### src/rtl/bottom_mux_stage.sv
// rtl/bottom_mux_stage.sv - EX-stage destination register select with registered EX/MEM copy
module bottom_mux_stage #(
    parameter int WIDTH = 5
) (
    input  logic             clk,
    input  logic             rst_n,
    input  logic [WIDTH-1:0] a,
    input  logic [WIDTH-1:0] b,
    input  logic             sel,
    input  logic             valid_in,
    input  logic             en,
    input  logic             flush,
    output logic [WIDTH-1:0] y,
    output logic             y_is_zero,
    output logic [WIDTH-1:0] y_q,
    output logic             valid_q,
    output logic             zero_q
);

    logic [WIDTH-1:0] w_y;
    logic             w_y_is_zero;
    logic [WIDTH-1:0] r_y_q;
    logic             r_valid_q;
    logic             r_zero_q;

    // An if on sel falls to the else branch for X/Z, so an unknown select picks b rather than X.
    always_comb begin
        w_y = b;
        if (sel == 1'b1) begin
            w_y = a;
        end
    end

    assign w_y_is_zero = (w_y == '0);

    always_ff @(posedge clk or negedge rst_n) begin
        if (!rst_n) begin
            r_y_q     <= '0;
            r_valid_q <= 1'b0;
            r_zero_q  <= 1'b0;
        end else if (flush) begin
            // A squashed slot looks like a write to $zero so downstream never commits it.
            r_y_q     <= '0;
            r_valid_q <= 1'b0;
            r_zero_q  <= 1'b1;
        end else if (en) begin
            r_y_q     <= w_y;
            r_valid_q <= valid_in;
            r_zero_q  <= w_y_is_zero;
        end
    end

    assign y         = w_y;
    assign y_is_zero = w_y_is_zero;
    assign y_q       = r_y_q;
    assign valid_q   = r_valid_q;
    assign zero_q    = r_zero_q;

endmodule

### config.mk
export PLATFORM = ihp-sg13g2
export DESIGN_NAME = bottom_mux_stage
export DESIGN_NICKNAME = d
export VERILOG_FILES = /design/src/rtl/bottom_mux_stage.sv
export SDC_FILE = /design/constraint.sdc
export NUM_CORES = 1
export LEC_CHECK = 0
export BUFFER_PORTS_ARGS = -buffer_cell sg13g2_buf_2
export CORE_AREA = 35 35 98 101
export CTS_BUF_LIST = sg13g2_buf_16
export CTS_CLUSTER_DIAMETER = 40
export CTS_CLUSTER_SIZE = 6
export DETAILED_ROUTE_END_ITERATION = 10
export DIE_AREA = 0 0 133 136
export PLACE_DENSITY = 0.43
export SYNTH_ARGS = -nofsm -noshare
export SYNTH_HDL_FRONTEND = slang
export SYNTH_SLANG_ARGS = --single-unit
### constraint.sdc
create_clock -name clk -period 0.9 [get_ports clk]
set_clock_uncertainty 0.15 [all_clocks]
set_input_delay 0.225 -clock clk [delete_from_list [all_inputs] [get_ports clk]]
set_output_delay 0.225 -clock clk [all_outputs]
set_load 0.005 [all_outputs]
==> results of run 1 <==
registers in the layout (all words and copies together) (netlist names):
register  flops
valid_q       1
y_q           5
zero_q        1
synthesized netlist by cell type:
| library cell | n |
|---|---|
| sg13g2_nor2_1 | 11 |
| sg13g2_dfrbpq_1 | 7 |
| sg13g2_mux2_2 | 5 |
| sg13g2_nor3_1 | 5 |
| sg13g2_a21oi_1 | 2 |
| sg13g2_inv_1 | 2 |
| sg13g2_nand2_1 | 2 |
| sg13g2_nor4_2 | 2 |
| sg13g2_o21ai_1 | 2 |
| sg13g2_a21o_1 | 1 |
| sg13g2_buf_16 | 1 |
| sg13g2_inv_4 | 1 |
| sg13g2_nor3_2 | 1 |
worst paths after layout:
| path | endpoint | slack (ns) | cells past startpoint |
|---|---|---|---|
| max | y_is_zero | -0.12 | 6 |
| min | valid_q | 0.13 | 2 |
| max reg2reg | y_q[2] | 0.31 | 2 |
| min reg2reg | valid_q | 0.15 | 2 |
| max in group asynchronous | y_q[2] | 0.37 | 1 |
| min in group asynchronous | valid_q | 0.21 | 1 |
report_power, final:
group          total, µW  switching, µW  internal [µW]
Combinational        182           63.3            119
Sequential           449           6.15            443
Clock                606            119            487
per-stage QoR:
stage	setup slack [ns]	power, µW	hold slack, ns
6_report	-0.123	1240	0.132
5_1_grt	-0.169	1280	0.139
4_1_cts	-0.138	1230	0.129
3_5_place_dp	-0.186	591	0.145
3_3_place_gp	-0.183	590	0.145
2_1_floorplan	0.00590	504	0.128
final cells by class:
cell class	instances	area [µm²]
clock inverter	1	5.44
fill	254	2340
clock buffer	3	136
sequential	7	343
inverter	3	21.8
multi-input combinational	31	352
timing repair buffer	49	602
kinds of logic after synthesis:
logic type,after synthesis,synth area share [%]
AOI/OAI and AO/OA,5,6.46
muxes,5,13.2
and+or+nand+nor,21,26.3
buffers and inverters,4,8.85
DFF,7,45.2
repair_timing:
action,CTS,global route
setup endpoints to repair,10,7
pin swaps,3,3
setup buffers,1,2
resized for setup,11,4
per-layer routing:
layer   global-route usage [%]  up-vias  wire length, µm  part of all wire [%]
Metal1                       -      254                -                     -
Metal2                    4.59      176             1280                    50
Metal3                    3.62        0             1300                    50
Metal4                       0        0                0                     0
Metal5                       0        -                0                     0
==> report_table.html, run 1 <==
<table>
<tr><th>Metric</th><th>Value</th></tr>
<tr><th colspan="2">Status</th></tr>
<tr><td>Outcome</td><td>finished with violations</td></tr>
<tr><td>Violated checks</td><td>setup timing</td></tr>
<tr><th colspan="2">Routing</th></tr>
<tr><td>Wirelength, routed</td><td>2580 µm</td></tr>
<tr><td>Vias</td><td>430</td></tr>
<tr><td>Number of remaining DRC errors</td><td>0</td></tr>
<tr><td>Wire length per cell</td><td>27.5 µm</td></tr>
<tr><td>Post-route antenna net violation count</td><td>0</td></tr>
<tr><td>Number of iterations in the first detailed-routing pass</td><td>3</td></tr>
<tr><td>Violation count after the first detailed-routing iteration</td><td>8</td></tr>
<tr><td>Via-per-instance ratio</td><td>4.57</td></tr>
<tr><th colspan="2">Worst setup path</th></tr>
<tr><td>Critical path cell sequence</td><td>buf_16 &gt; nor3_2 &gt; a21o_1 &gt; o21ai_1 &gt; inv_1 &gt; buf_2</td></tr>
<tr><td>Critical path buffers and inverters</td><td>3</td></tr>
<tr><td>Worst EP arrival</td><td>0.65 ns</td></tr>
<tr><td>Worst setup path startpoint</td><td>b[4]</td></tr>
<tr><td>Kind of cell adding the most delay to the critical path</td><td>buffers and inverters</td></tr>
<tr><td>Worst setup SP type</td><td>primary input</td></tr>
<tr><td>Peak fanout along the critical path</td><td>2</td></tr>
<tr><td>Critical Path Max Stage Delay</td><td>0.09 ns</td></tr>
<tr><td>Worst-path cell with the longest stage delay</td><td>sg13g2_nor3_2</td></tr>
<tr><td>Endpoint type of the worst setup path</td><td>output pin</td></tr>
<tr><td>Crit Path Category</td><td>in -&gt; out</td></tr>
<tr><td>Req. time, crit path</td><td>0.52 ns</td></tr>
<tr><td>Worst reg2reg startpoint</td><td>y_q[2]</td></tr>
<tr><th colspan="2">Clocking</th></tr>
<tr><td>Clock tree buffer depth</td><td>2</td></tr>
<tr><td>Clock-pin slew of the registers on the worst-case setup and hold paths</td><td>0.02 ns</td></tr>
<tr><td>H-tree depth</td><td>1</td></tr>
<tr><td>CTS Buf Count</td><td>3</td></tr>
<tr><td>Clock tree from TritonCTS</td><td>built</td></tr>
<tr><td>Number of hold buffers added after CTS</td><td>0</td></tr>
<tr><td>Number of clock sinks</td><td>7</td></tr>
<tr><td>Clock latency on the worst-skew pair</td><td>0.12 ns</td></tr>
<tr><td>Buffer cell driving the clock tree root</td><td>sg13g2_buf_16</td></tr>
<tr><th colspan="2">Timing</th></tr>
<tr><td>Worst slew margin relative to its limit</td><td>94.0%</td></tr>
<tr><td>RSZ-0062 raised after global routing</td><td>true</td></tr>
<tr><td>Final hold violation count</td><td>0</td></tr>
<tr><td>Pins over their fanout limit</td><td>0</td></tr>
<tr><td>Final worst-path cycle share</td><td>114%</td></tr>
<tr><td>Setup TNS Final</td><td>-0.551 ns</td></tr>
<tr><td>Worst slew pin tran</td><td>0.151 ns</td></tr>
<tr><td>Pins over their slew limit</td><td>0</td></tr>
<tr><td>Final count of negative-setup-slack endpoints</td><td>7</td></tr>
<tr><td>F_max</td><td>978 MHz</td></tr>
<tr><td>Minimum period implied by the final worst setup slack</td><td>1.02 ns</td></tr>
<tr><td>Setup ws final</td><td>-0.123 ns</td></tr>
<tr><th colspan="2">Yosys</th></tr>
<tr><td>Synth Warn #</td><td>1</td></tr>
<tr><td>Area fraction of the dominant cell type after synthesis</td><td>45.2%</td></tr>
<tr><td>Flip-flop and latch count after synthesis</td><td>7</td></tr>
<tr><td>Post-synthesis average cell area</td><td>18.1 µm²</td></tr>
<tr><td>Distinct cell type count after synthesis</td><td>13</td></tr>
<tr><td>Synth top area cells</td><td>sg13g2_dfrbpq_1 45%, sg13g2_mux2_2 13%, sg13g2_nor2_1 11%</td></tr>
<tr><td>Sequential element share of the synthesized area</td><td>45.2%</td></tr>
<tr><td>Synthesized netlist cell count</td><td>42</td></tr>
<tr><td>Post-synthesis instance area</td><td>758 µm²</td></tr>
<tr><td>Dominant cell type by area after synthesis</td><td>sg13g2_dfrbpq_1</td></tr>
<tr><td>Total nets after synthesis</td><td>58</td></tr>
<tr><th colspan="2">Pwr</th></tr>
<tr><td>Peak ir drop on the vdd network</td><td>2.47 mV</td></tr>
<tr><td>Leakage power of the design</td><td>0.159 µW</td></tr>
<tr><td>PD cells</td><td>847 mW/mm²</td></tr>
<tr><th colspan="2">Placement</th></tr>
<tr><td>Number of port buffers</td><td>28</td></tr>
<tr><td>Last weighted congestion value of the routability-driven placer</td><td>0.497</td></tr>
<tr><td>Number of placed cells counting well taps</td><td>88</td></tr>
<tr><td>Cell area reported after detailed placement</td><td>0.00111 mm²</td></tr>
<tr><th colspan="2">Min path</th></tr>
<tr><td>Hold wc startpoint</td><td>flush</td></tr>
<tr><td>Class of the tightest hold or removal check</td><td>in -&gt; reg</td></tr>
<tr><th colspan="2">Global routing</th></tr>
<tr><td>Antenna violations before repair</td><td>0</td></tr>
<tr><td>All-layer global routing usage</td><td>2.03%</td></tr>
<tr><td>Overall overflow remaining after global route</td><td>0</td></tr>
<tr><td>First-pass GRT wire length</td><td>3710 µm</td></tr>
<tr><td>Pin count of the biggest net entering global routing</td><td>9</td></tr>
<tr><td>Via count of the first global-routing pass</td><td>518</td></tr>
<tr><th colspan="2">Floorplanning</th></tr>
<tr><td>Floorplan Core Area</td><td>0.00380 mm²</td></tr>
<tr><td>Tap Count</td><td>0</td></tr>
<tr><td>I/O pin count</td><td>29</td></tr>
<tr><td>Num rows</td><td>16</td></tr>
<tr><td>DIE AREA</td><td>0.0181 mm²</td></tr>
<tr><td>Die height</td><td>136 µm</td></tr>
<tr><td>Die outline width</td><td>133 µm</td></tr>
<tr><td>Initial Utilization</td><td>19.9%</td></tr>
<tr><th colspan="2">Layout</th></tr>
<tr><td>Fin nets</td><td>111</td></tr>
<tr><td>Final design area excluding fillers</td><td>0.00146 mm²</td></tr>
<tr><td>Ratio of cells with drive above 1 in the final layout</td><td>47.9%</td></tr>
<tr><td>Most frequent cells in the layout</td><td>22 x sg13g2_buf_2, 17 x sg13g2_buf_1, 10 x sg13g2_nor2_1</td></tr>
<tr><td>Core occupancy in the finished layout</td><td>38.4%</td></tr>
<tr><td>Area growth from synthesis to layout</td><td>92.6%</td></tr>
<tr><td>Antenna cell count</td><td>0</td></tr>
<tr><td>Leading cell type in the layout, fill and taps excluded</td><td>sg13g2_buf_2</td></tr>
<tr><td>Post-Layout Cell Count</td><td>94</td></tr>
<tr><th colspan="2">Flow run</th></tr>
<tr><td>Max-cap violation count</td><td>0</td></tr>
</table>
(Power assumes the default switching activity.)
==> inputs of run 2 (changes only) <==
--- a/config.mk
+++ b/config.mk
@@ -16,3 +16,4 @@
 export SYNTH_ARGS = -nofsm -noshare
 export SYNTH_HDL_FRONTEND = slang
 export SYNTH_SLANG_ARGS = --single-unit
+export TNS_END_PERCENT = 30
==> report_table.html, run 2 (synthesized netlist as in run 1, its figures left out) <==
<table>
<tr><th>Metric</th><th>Value</th></tr>
<tr><th colspan="2">Routing</th></tr>
<tr><td>Violation count after the first detailed-routing iteration</td><td>3 (was 8)</td></tr>
<tr><td>Number of remaining DRC errors</td><td>0 (unchanged)</td></tr>
<tr><td>Wirelength, routed</td><td>2580 µm (about the same)</td></tr>
<tr><td>Wire length per cell</td><td>27.4 µm (was 27.5 µm)</td></tr>
<tr><td>Via-per-instance ratio</td><td>4.56 (was 4.57)</td></tr>
<tr><td>Routed Metal4 length</td><td>0 µm (unchanged)</td></tr>
<tr><td>Total routed wire length on the Metal2 layer</td><td>1280 µm (about the same)</td></tr>
<tr><td>Vias</td><td>429 (was 430)</td></tr>
<tr><td>Number of iterations in the first detailed-routing pass</td><td>3 (unchanged)</td></tr>
<tr><td>Post-route antenna net violation count</td><td>0 (unchanged)</td></tr>
<tr><td>Length of routed Metal3 wiring</td><td>1300 µm (about the same)</td></tr>
<tr><th colspan="2">Worst setup path</th></tr>
<tr><td>Logic depth of the worst register-to-register path</td><td>2 (unchanged)</td></tr>
<tr><td>Kind of cell adding the most delay to the critical path</td><td>buffers and inverters (unchanged)</td></tr>
<tr><td>Req. time, crit path</td><td>0.52 ns (about the same)</td></tr>
<tr><td>Endpoint type of the worst setup path</td><td>output pin (unchanged)</td></tr>
<tr><td>Worst-path cell with the longest stage delay</td><td>sg13g2_nor3_2 (unchanged)</td></tr>
<tr><td>Peak fanout along the critical path</td><td>2 (unchanged)</td></tr>
<tr><td>Critical path buffers and inverters</td><td>3 (unchanged)</td></tr>
<tr><td>Stages on worst setup path</td><td>6 (unchanged)</td></tr>
<tr><td>Crit Path Category</td><td>in -&gt; out (unchanged)</td></tr>
<tr><td>Critical path cell sequence</td><td>buf_16 &gt; nor3_2 &gt; a21o_1 &gt; o21ai_1 &gt; inv_1 &gt; buf_2 (unchanged)</td></tr>
<tr><td>Critical Path Max Stage Delay</td><td>0.09 ns (about the same)</td></tr>
<tr><td>Worst setup SP type</td><td>primary input (unchanged)</td></tr>
<tr><td>Worst EP arrival</td><td>0.65 ns (about the same)</td></tr>
<tr><th colspan="2">Timing</th></tr>
<tr><td>RSZ-0062 raised after global routing</td><td>true (unchanged)</td></tr>
<tr><td>Worst slew margin relative to its limit</td><td>94.0% (about the same)</td></tr>
<tr><td>Setup TNS Final</td><td>-0.547 ns (was -0.551 ns)</td></tr>
<tr><td>Final-layout worst hold slack</td><td>0.132 ns (about the same)</td></tr>
<tr><td>Final count of negative-setup-slack endpoints</td><td>7 (unchanged)</td></tr>
<tr><td>Pins over their slew limit</td><td>0 (unchanged)</td></tr>
<tr><td>Final hold violation count</td><td>0 (unchanged)</td></tr>
<tr><td>Worst slew pin tran</td><td>0.151 ns (about the same)</td></tr>
<tr><td>Pins over their fanout limit</td><td>0 (unchanged)</td></tr>
<tr><td>Minimum period implied by the final worst setup slack</td><td>1.02 ns (about the same)</td></tr>
<tr><td>Final worst-path cycle share</td><td>114% (about the same)</td></tr>
<tr><td>Setup ws final</td><td>-0.123 ns (about the same)</td></tr>
<tr><td>F_max</td><td>978 MHz (about the same)</td></tr>
<tr><th colspan="2">Floorplanning</th></tr>
<tr><td>Tap Count</td><td>0 (unchanged)</td></tr>
<tr><td>Initial Utilization</td><td>19.9% (unchanged)</td></tr>
<tr><td>Floorplan Core Area</td><td>0.00380 mm² (unchanged)</td></tr>
<tr><td>DIE AREA</td><td>0.0181 mm² (unchanged)</td></tr>
<tr><td>Num rows</td><td>16 (unchanged)</td></tr>
<tr><td>Die outline width</td><td>133 µm (unchanged)</td></tr>
<tr><td>Die height</td><td>136 µm (unchanged)</td></tr>
<tr><td>I/O pin count</td><td>29 (unchanged)</td></tr>
<tr><th colspan="2">Layout</th></tr>
<tr><td>Max reg flops</td><td>5 (unchanged)</td></tr>
<tr><td>Antenna cell count</td><td>0 (unchanged)</td></tr>
<tr><td>Leading cell type in the layout, fill and taps excluded</td><td>sg13g2_buf_2 (unchanged)</td></tr>
<tr><td>Most frequent cells in the layout</td><td>23 x sg13g2_buf_2, 17 x sg13g2_buf_1, 10 x sg13g2_nor2_1 (was 22 x sg13g2_buf_2, 17 x sg13g2_buf_1, 10 x sg13g2_nor2_1)</td></tr>
<tr><td>Filler cell count</td><td>253 (was 254)</td></tr>
<tr><td>Ratio of cells with drive above 1 in the final layout</td><td>47.9% (unchanged)</td></tr>
<tr><td>Fin nets</td><td>111 (unchanged)</td></tr>
<tr><td>Area growth from synthesis to layout</td><td>90.7% (was 92.6%)</td></tr>
<tr><th colspan="2">Pwr</th></tr>
<tr><td>Fraction of power consumed by combinational cells</td><td>14.3% (was 14.7%)</td></tr>
<tr><td>Peak ir drop on the vdd network</td><td>2.47 mV (about the same)</td></tr>
<tr><td>Proportion of power drawn by flip-flops and latches</td><td>36.5% (was 36.3%)</td></tr>
<tr><td>Part of the power in the clock network</td><td>49.2% (was 49.0%)</td></tr>
<tr><td>PD cells</td><td>851 mW/mm² (was 847 mW/mm²)</td></tr>
<tr><td>Total Power</td><td>1230 µW (was 1240 µW)</td></tr>
<tr><td>Switching portion of total power</td><td>15.2% (about the same)</td></tr>
<tr><td>Leakage power of the design</td><td>0.159 µW (about the same)</td></tr>
<tr><td>Power spent charging and discharging nets</td><td>188 µW (about the same)</td></tr>
<tr><td>Internal power summed over all cells</td><td>1040 µW (was 1050 µW)</td></tr>
<tr><th colspan="2">Clocking</th></tr>
<tr><td>Clock latency on the worst-skew pair</td><td>0.12 ns (about the same)</td></tr>
<tr><td>H-tree depth</td><td>1 (unchanged)</td></tr>
<tr><td>Buffer cell driving the clock tree root</td><td>sg13g2_buf_16 (unchanged)</td></tr>
<tr><td>Clock tree from TritonCTS</td><td>built (unchanged)</td></tr>
<tr><td>CTS Buf Count</td><td>3 (unchanged)</td></tr>
<tr><td>Clock-pin slew of the registers on the worst-case setup and hold paths</td><td>0.02 ns (about the same)</td></tr>
<tr><td>Clock tree buffer depth</td><td>2 (unchanged)</td></tr>
<tr><td>Number of clock sinks</td><td>7 (unchanged)</td></tr>
<tr><td>Number of hold buffers added after CTS</td><td>0 (unchanged)</td></tr>
<tr><th colspan="2">Status</th></tr>
<tr><td>Outcome</td><td>finished with violations (unchanged)</td></tr>
<tr><td>Violated checks</td><td>setup timing (unchanged)</td></tr>
<tr><th colspan="2">Placement</th></tr>
<tr><td>Last weighted congestion value of the routability-driven placer</td><td>0.497 (unchanged)</td></tr>
<tr><td>Number of port buffers</td><td>28 (unchanged)</td></tr>
<tr><th colspan="2">Global routing</th></tr>
<tr><td>Overall overflow remaining after global route</td><td>0 (unchanged)</td></tr>
<tr><td>First-pass GRT wire length</td><td>3710 µm (unchanged)</td></tr>
<tr><td>Antenna violations before repair</td><td>0 (unchanged)</td></tr>
<tr><td>Via count of the first global-routing pass</td><td>518 (unchanged)</td></tr>
<tr><td>Pin count of the biggest net entering global routing</td><td>9 (unchanged)</td></tr>
<tr><td>All-layer global routing usage</td><td>2.03% (unchanged)</td></tr>
<tr><th colspan="2">Min path</th></tr>
<tr><td>Class of the tightest hold or removal check</td><td>in -&gt; reg (unchanged)</td></tr>
<tr><td>Hold-critical path depth</td><td>2 (unchanged)</td></tr>
<tr><th colspan="2">Flow run</th></tr>
<tr><td>Max-cap violation count</td><td>0 (unchanged)</td></tr>
</table>
-- run 2: changes by cell type in the layout (fill, tap and decap cells not counted) --
cell / before / now
sg13g2_buf_2: 22 / 23
sg13g2_buf_8: 8 / 7
-- run 2: timing repair --
| action | CTS | global route |
|---|---|---|
| resized for setup | 11 | 3 |
| pin swaps | 3 | 3 |
| setup buffers | 1 | 1 |
| endpoints found under the setup margin | 10 | 7 |
-- run 2: worst paths after layout --
path,slack (ns),startpoint,to
min in group asynchronous,0.21,rst_n,valid_q
max in group asynchronous,0.37,rst_n,y_q[2]
hold / removal,0.13,flush,valid_q
setup reg to reg,0.31,y_q[2],y_q[2]
hold reg to reg,0.15,valid_q,valid_q
setup / recovery,-0.12,b[4],y_is_zero
-- run 2: per-layer routing --
layer,GRT usage [%],share of wire [%],vias to the layer above
Metal5,0,0,-
Metal4,0,0,0
Metal3,3.62,50,0
Metal2,4.59,50,175
Metal1,-,-,254
-- run 2: through the flow --
step | cells | area (µm²) | setup slack [ns] | util (%)
6_report | 94 | 1450 | -0.123 | 38.0
5_1_grt | 94 | 1450 | -0.169 | 38.0
4_1_cts | 93 | 1390 | -0.138 | 36.5
3_5_place_dp | 88 | 1110 | -0.186 | 29.2
3_3_place_gp | 88 | 1110 | -0.183 | 29.2
2_1_floorplan | 42 | 758 | 0.00590 | -
-- run 2: layout make-up --
cell class              count  area, µm²  share of cell area, %
clock buffers               3        136                   9.41
clock inverters             1       5.44                  0.376
inverters                   3       21.8                   1.51
multi-input cells          31        352                   24.3
flip-flops and latches      7        343                   23.7
repair buffers             49        588                   40.7
-- run 2: power by group through the flow --
stage | clock [µW] | combinational (µW) | sequential [µW]
4_1_cts | 612 | 170 | 449
6_report | 606 | 176 | 449
3_3_place_gp | 0 | 139 | 451
2_1_floorplan | 0 | 52.4 | 451
5_1_grt | 628 | 194 | 450
3_5_place_dp | 0 | 139 | 451
==> inputs of run 3 (changes only) <==
--- a/config.mk
+++ b/config.mk
@@ -13,6 +13,7 @@
 export DETAILED_ROUTE_END_ITERATION = 10
 export DIE_AREA = 0 0 133 136
 export PLACE_DENSITY = 0.43
+export SETUP_SLACK_MARGIN = 0.4
 export SYNTH_ARGS = -nofsm -noshare
 export SYNTH_HDL_FRONTEND = slang
 export SYNTH_SLANG_ARGS = --single-unit
==> report_table.html, run 3 (synthesized netlist as in run 1, its figures left out) <==
<table>
<tr><th>Metric</th><th>Value</th></tr>
<tr><th colspan="2">Status</th></tr>
<tr><td>Outcome</td><td>finished with violations (unchanged)</td></tr>
<tr><td>Violated checks</td><td>setup timing (unchanged)</td></tr>
<tr><th colspan="2">Global routing</th></tr>
<tr><td>Antenna violations before repair</td><td>0 (unchanged)</td></tr>
<tr><td>Pin count of the biggest net entering global routing</td><td>9 (unchanged)</td></tr>
<tr><td>Via count of the first global-routing pass</td><td>522 (was 518)</td></tr>
<tr><td>All-layer global routing usage</td><td>2.01% (was 2.03%)</td></tr>
<tr><td>Overall overflow remaining after global route</td><td>0 (unchanged)</td></tr>
<tr><td>First-pass GRT wire length</td><td>3690 µm (was 3710 µm)</td></tr>
<tr><th colspan="2">Worst setup path</th></tr>
<tr><td>Worst setup SP type</td><td>primary input (unchanged)</td></tr>
<tr><td>Worst reg2reg startpoint</td><td>y_q[2] (unchanged)</td></tr>
<tr><td>Worst EP arrival</td><td>0.65 ns (about the same)</td></tr>
<tr><td>Critical path buffers and inverters</td><td>3 (unchanged)</td></tr>
<tr><td>Kind of cell adding the most delay to the critical path</td><td>buffers and inverters (unchanged)</td></tr>
<tr><td>Logic depth of the worst register-to-register path</td><td>2 (unchanged)</td></tr>
<tr><td>Peak fanout along the critical path</td><td>2 (unchanged)</td></tr>
<tr><td>Critical Path Max Stage Delay</td><td>0.09 ns (about the same)</td></tr>
<tr><td>Critical path cell sequence</td><td>buf_16 &gt; nor3_2 &gt; a21o_1 &gt; o21ai_1 &gt; inv_1 &gt; buf_2 (unchanged)</td></tr>
<tr><td>Req. time, crit path</td><td>0.52 ns (about the same)</td></tr>
<tr><td>Worst-path cell with the longest stage delay</td><td>sg13g2_nor3_2 (unchanged)</td></tr>
<tr><td>Endpoint type of the worst setup path</td><td>output pin (unchanged)</td></tr>
<tr><td>Reg2Reg Capture Point</td><td>y_q[2] (unchanged)</td></tr>
<tr><td>Worst R2R Setup Slack</td><td>0.31 ns (about the same)</td></tr>
<tr><td>Crit Path Category</td><td>in -&gt; out (unchanged)</td></tr>
<tr><th colspan="2">Timing</th></tr>
<tr><td>Final worst-path cycle share</td><td>114% (about the same)</td></tr>
<tr><td>Worst slew pin tran</td><td>0.121 ns (was 0.151 ns)</td></tr>
<tr><td>Pins over their slew limit</td><td>0 (unchanged)</td></tr>
<tr><td>Final count of negative-setup-slack endpoints</td><td>7 (unchanged)</td></tr>
<tr><td>Setup TNS Final</td><td>-0.546 ns (was -0.547 ns)</td></tr>
<tr><td>Final-layout worst hold slack</td><td>0.134 ns (was 0.132 ns)</td></tr>
<tr><td>Worst slew margin relative to its limit</td><td>95.2% (was 94.0%)</td></tr>
<tr><td>RSZ-0062 raised after global routing</td><td>true (unchanged)</td></tr>
<tr><td>Final hold violation count</td><td>0 (unchanged)</td></tr>
<tr><td>Minimum period implied by the final worst setup slack</td><td>1.02 ns (about the same)</td></tr>
<tr><td>Setup ws final</td><td>-0.123 ns (about the same)</td></tr>
<tr><td>Pins over their fanout limit</td><td>0 (unchanged)</td></tr>
<tr><td>F_max</td><td>978 MHz (about the same)</td></tr>
<tr><th colspan="2">Clocking</th></tr>
<tr><td>Clock latency on the worst-skew pair</td><td>0.12 ns (about the same)</td></tr>
<tr><td>Clock tree from TritonCTS</td><td>built (unchanged)</td></tr>
<tr><td>Number of clock sinks</td><td>7 (unchanged)</td></tr>
<tr><td>CTS Buf Count</td><td>3 (unchanged)</td></tr>
<tr><td>Buffer cell driving the clock tree root</td><td>sg13g2_buf_16 (unchanged)</td></tr>
<tr><td>H-tree depth</td><td>1 (unchanged)</td></tr>
<tr><td>Clock-pin slew of the registers on the worst-case setup and hold paths</td><td>0.02 ns (about the same)</td></tr>
<tr><td>Clock tree buffer depth</td><td>2 (unchanged)</td></tr>
<tr><th colspan="2">Layout</th></tr>
<tr><td>Max reg flops</td><td>5 (unchanged)</td></tr>
<tr><td>Antenna cell count</td><td>0 (unchanged)</td></tr>
<tr><td>Fin nets</td><td>112 (was 111)</td></tr>
<tr><td>Post-Layout Cell Count</td><td>95 (was 94)</td></tr>
<tr><td>Leading cell type in the layout, fill and taps excluded</td><td>sg13g2_buf_2 (unchanged)</td></tr>
<tr><td>Most frequent cells in the layout</td><td>22 x sg13g2_buf_2, 17 x sg13g2_buf_1, 8 x sg13g2_nor2_1, 8 x sg13g2_buf_8, 7 x sg13g2_dfrbpq_1 (was 23 x sg13g2_buf_2, 17 x sg13g2_buf_1, 10 x sg13g2_nor2_1)</td></tr>
<tr><td>Ratio of cells with drive above 1 in the final layout</td><td>52.6% (was 47.9%)</td></tr>
<tr><td>Area growth from synthesis to layout</td><td>97.1% (was 90.7%)</td></tr>
<tr><th colspan="2">Floorplanning</th></tr>
<tr><td>Die height</td><td>136 µm (unchanged)</td></tr>
<tr><td>Floorplan Core Area</td><td>0.00380 mm² (unchanged)</td></tr>
<tr><td>Num rows</td><td>16 (unchanged)</td></tr>
<tr><td>I/O pin count</td><td>29 (unchanged)</td></tr>
<tr><td>Tap Count</td><td>0 (unchanged)</td></tr>
<tr><td>DIE AREA</td><td>0.0181 mm² (unchanged)</td></tr>
<tr><td>Die outline width</td><td>133 µm (unchanged)</td></tr>
<tr><td>Initial Utilization</td><td>19.9% (unchanged)</td></tr>
<tr><th colspan="2">Routing</th></tr>
<tr><td>Post-route antenna net violation count</td><td>0 (unchanged)</td></tr>
<tr><td>Violation count after the first detailed-routing iteration</td><td>7 (was 3)</td></tr>
<tr><td>Number of iterations in the first detailed-routing pass</td><td>2 (was 3)</td></tr>
<tr><td>Number of remaining DRC errors</td><td>0 (unchanged)</td></tr>
<tr><td>Total routed wire length on the Metal2 layer</td><td>1310 µm (was 1280 µm)</td></tr>
<tr><td>Length of routed Metal3 wiring</td><td>1300 µm (about the same)</td></tr>
<tr><td>Topmost layer with routed signal wires</td><td>Metal3 (unchanged)</td></tr>
<tr><td>Wirelength, routed</td><td>2600 µm (was 2580 µm)</td></tr>
<tr><td>Routed Metal4 length</td><td>0 µm (unchanged)</td></tr>
<tr><td>Vias</td><td>431 (was 429)</td></tr>
<tr><td>Wire length per cell</td><td>27.4 µm (about the same)</td></tr>
<tr><td>Via-per-instance ratio</td><td>4.54 (was 4.56)</td></tr>
<tr><th colspan="2">Min path</th></tr>
<tr><td>End point of the worst hold path</td><td>valid_q (unchanged)</td></tr>
<tr><td>Class of the tightest hold or removal check</td><td>in -&gt; reg (unchanged)</td></tr>
<tr><td>Hold wc startpoint</td><td>valid_in (was flush)</td></tr>
<tr><td>Hold-critical path depth</td><td>3 (was 2)</td></tr>
<tr><th colspan="2">Placement</th></tr>
<tr><td>Number of placed cells counting well taps</td><td>88 (unchanged)</td></tr>
<tr><td>Number of port buffers</td><td>28 (unchanged)</td></tr>
<tr><td>Last weighted congestion value of the routability-driven placer</td><td>0.497 (unchanged)</td></tr>
<tr><th colspan="2">Pwr</th></tr>
<tr><td>Peak ir drop on the vdd network</td><td>1.07 mV (was 2.47 mV)</td></tr>
<tr><td>PD cells</td><td>832 mW/mm² (was 851 mW/mm²)</td></tr>
<tr><td>Leakage power of the design</td><td>0.157 µW (was 0.159 µW)</td></tr>
<tr><th colspan="2">Flow run</th></tr>
<tr><td>Max-cap violation count</td><td>0 (unchanged)</td></tr>
</table>
## run 3: worst max path at each step
stage / depth (start not counted) / slack, ns / endpoint / startpoint
after floorplan: 5 / 0.006 / y_is_zero / sel
after global placement: 4 / -0.18 / y[3] / sel
after detailed placement: 4 / -0.19 / y[2] / sel
after CTS: 5 / -0.14 / y_is_zero / a[2]
after global routing: 6 / -0.17 / y_is_zero / b[4]
final: 6 / -0.12 / y_is_zero / b[4]
## run 3: worst min-delay path: cells and delay by family
family,cells,cell delay (ns)
compound gates,1,0.05
buf+inv,1,0.06
simple gates,1,0.04
## run 3: final cells by class
class | instances | area (µm²)
clock buffer | 3 | 136
fill | 253 | 2310
timing repair buffer | 50 | 617
sequential | 7 | 343
clock inverter | 1 | 5.44
inverter | 3 | 27.2
multi-input combinational | 31 | 367
## run 3: power breakdown
part           switching, µW  internal, µW  total, µW
clock network            119           487        606
registers               6.10           443        449
logic                   66.2           122        189
total                    191          1050       1240
## run 3: timing repair
action,in CTS,in global routing
setup buffers,1,2
endpoints found under the setup margin,27,20
gates resized for setup,15,7
pin swaps,6,6
hold buffers,0,0
## run 3: stage by stage
step / area (µm²) / power, µW / setup slack (ns) / util [%]
after global routing: 1500 / 1290 / -0.169 / 39.3
after CTS: 1410 / 1230 / -0.138 / 37.0
after detailed placement: 1110 / 591 / -0.186 / 29.2
after global placement: 1110 / 590 / -0.183 / 29.2
after floorplan: 758 / 504 / 0.00590 / -
final: 1500 / 1240 / -0.123 / 39.3
## run 3: layer usage
layer | vias up | global-route usage (%)
Metal5 | - | 0
Metal4 | 0 | 0
Metal3 | 0 | 3.69
Metal2 | 173 | 4.44
Metal1 | 258 | -
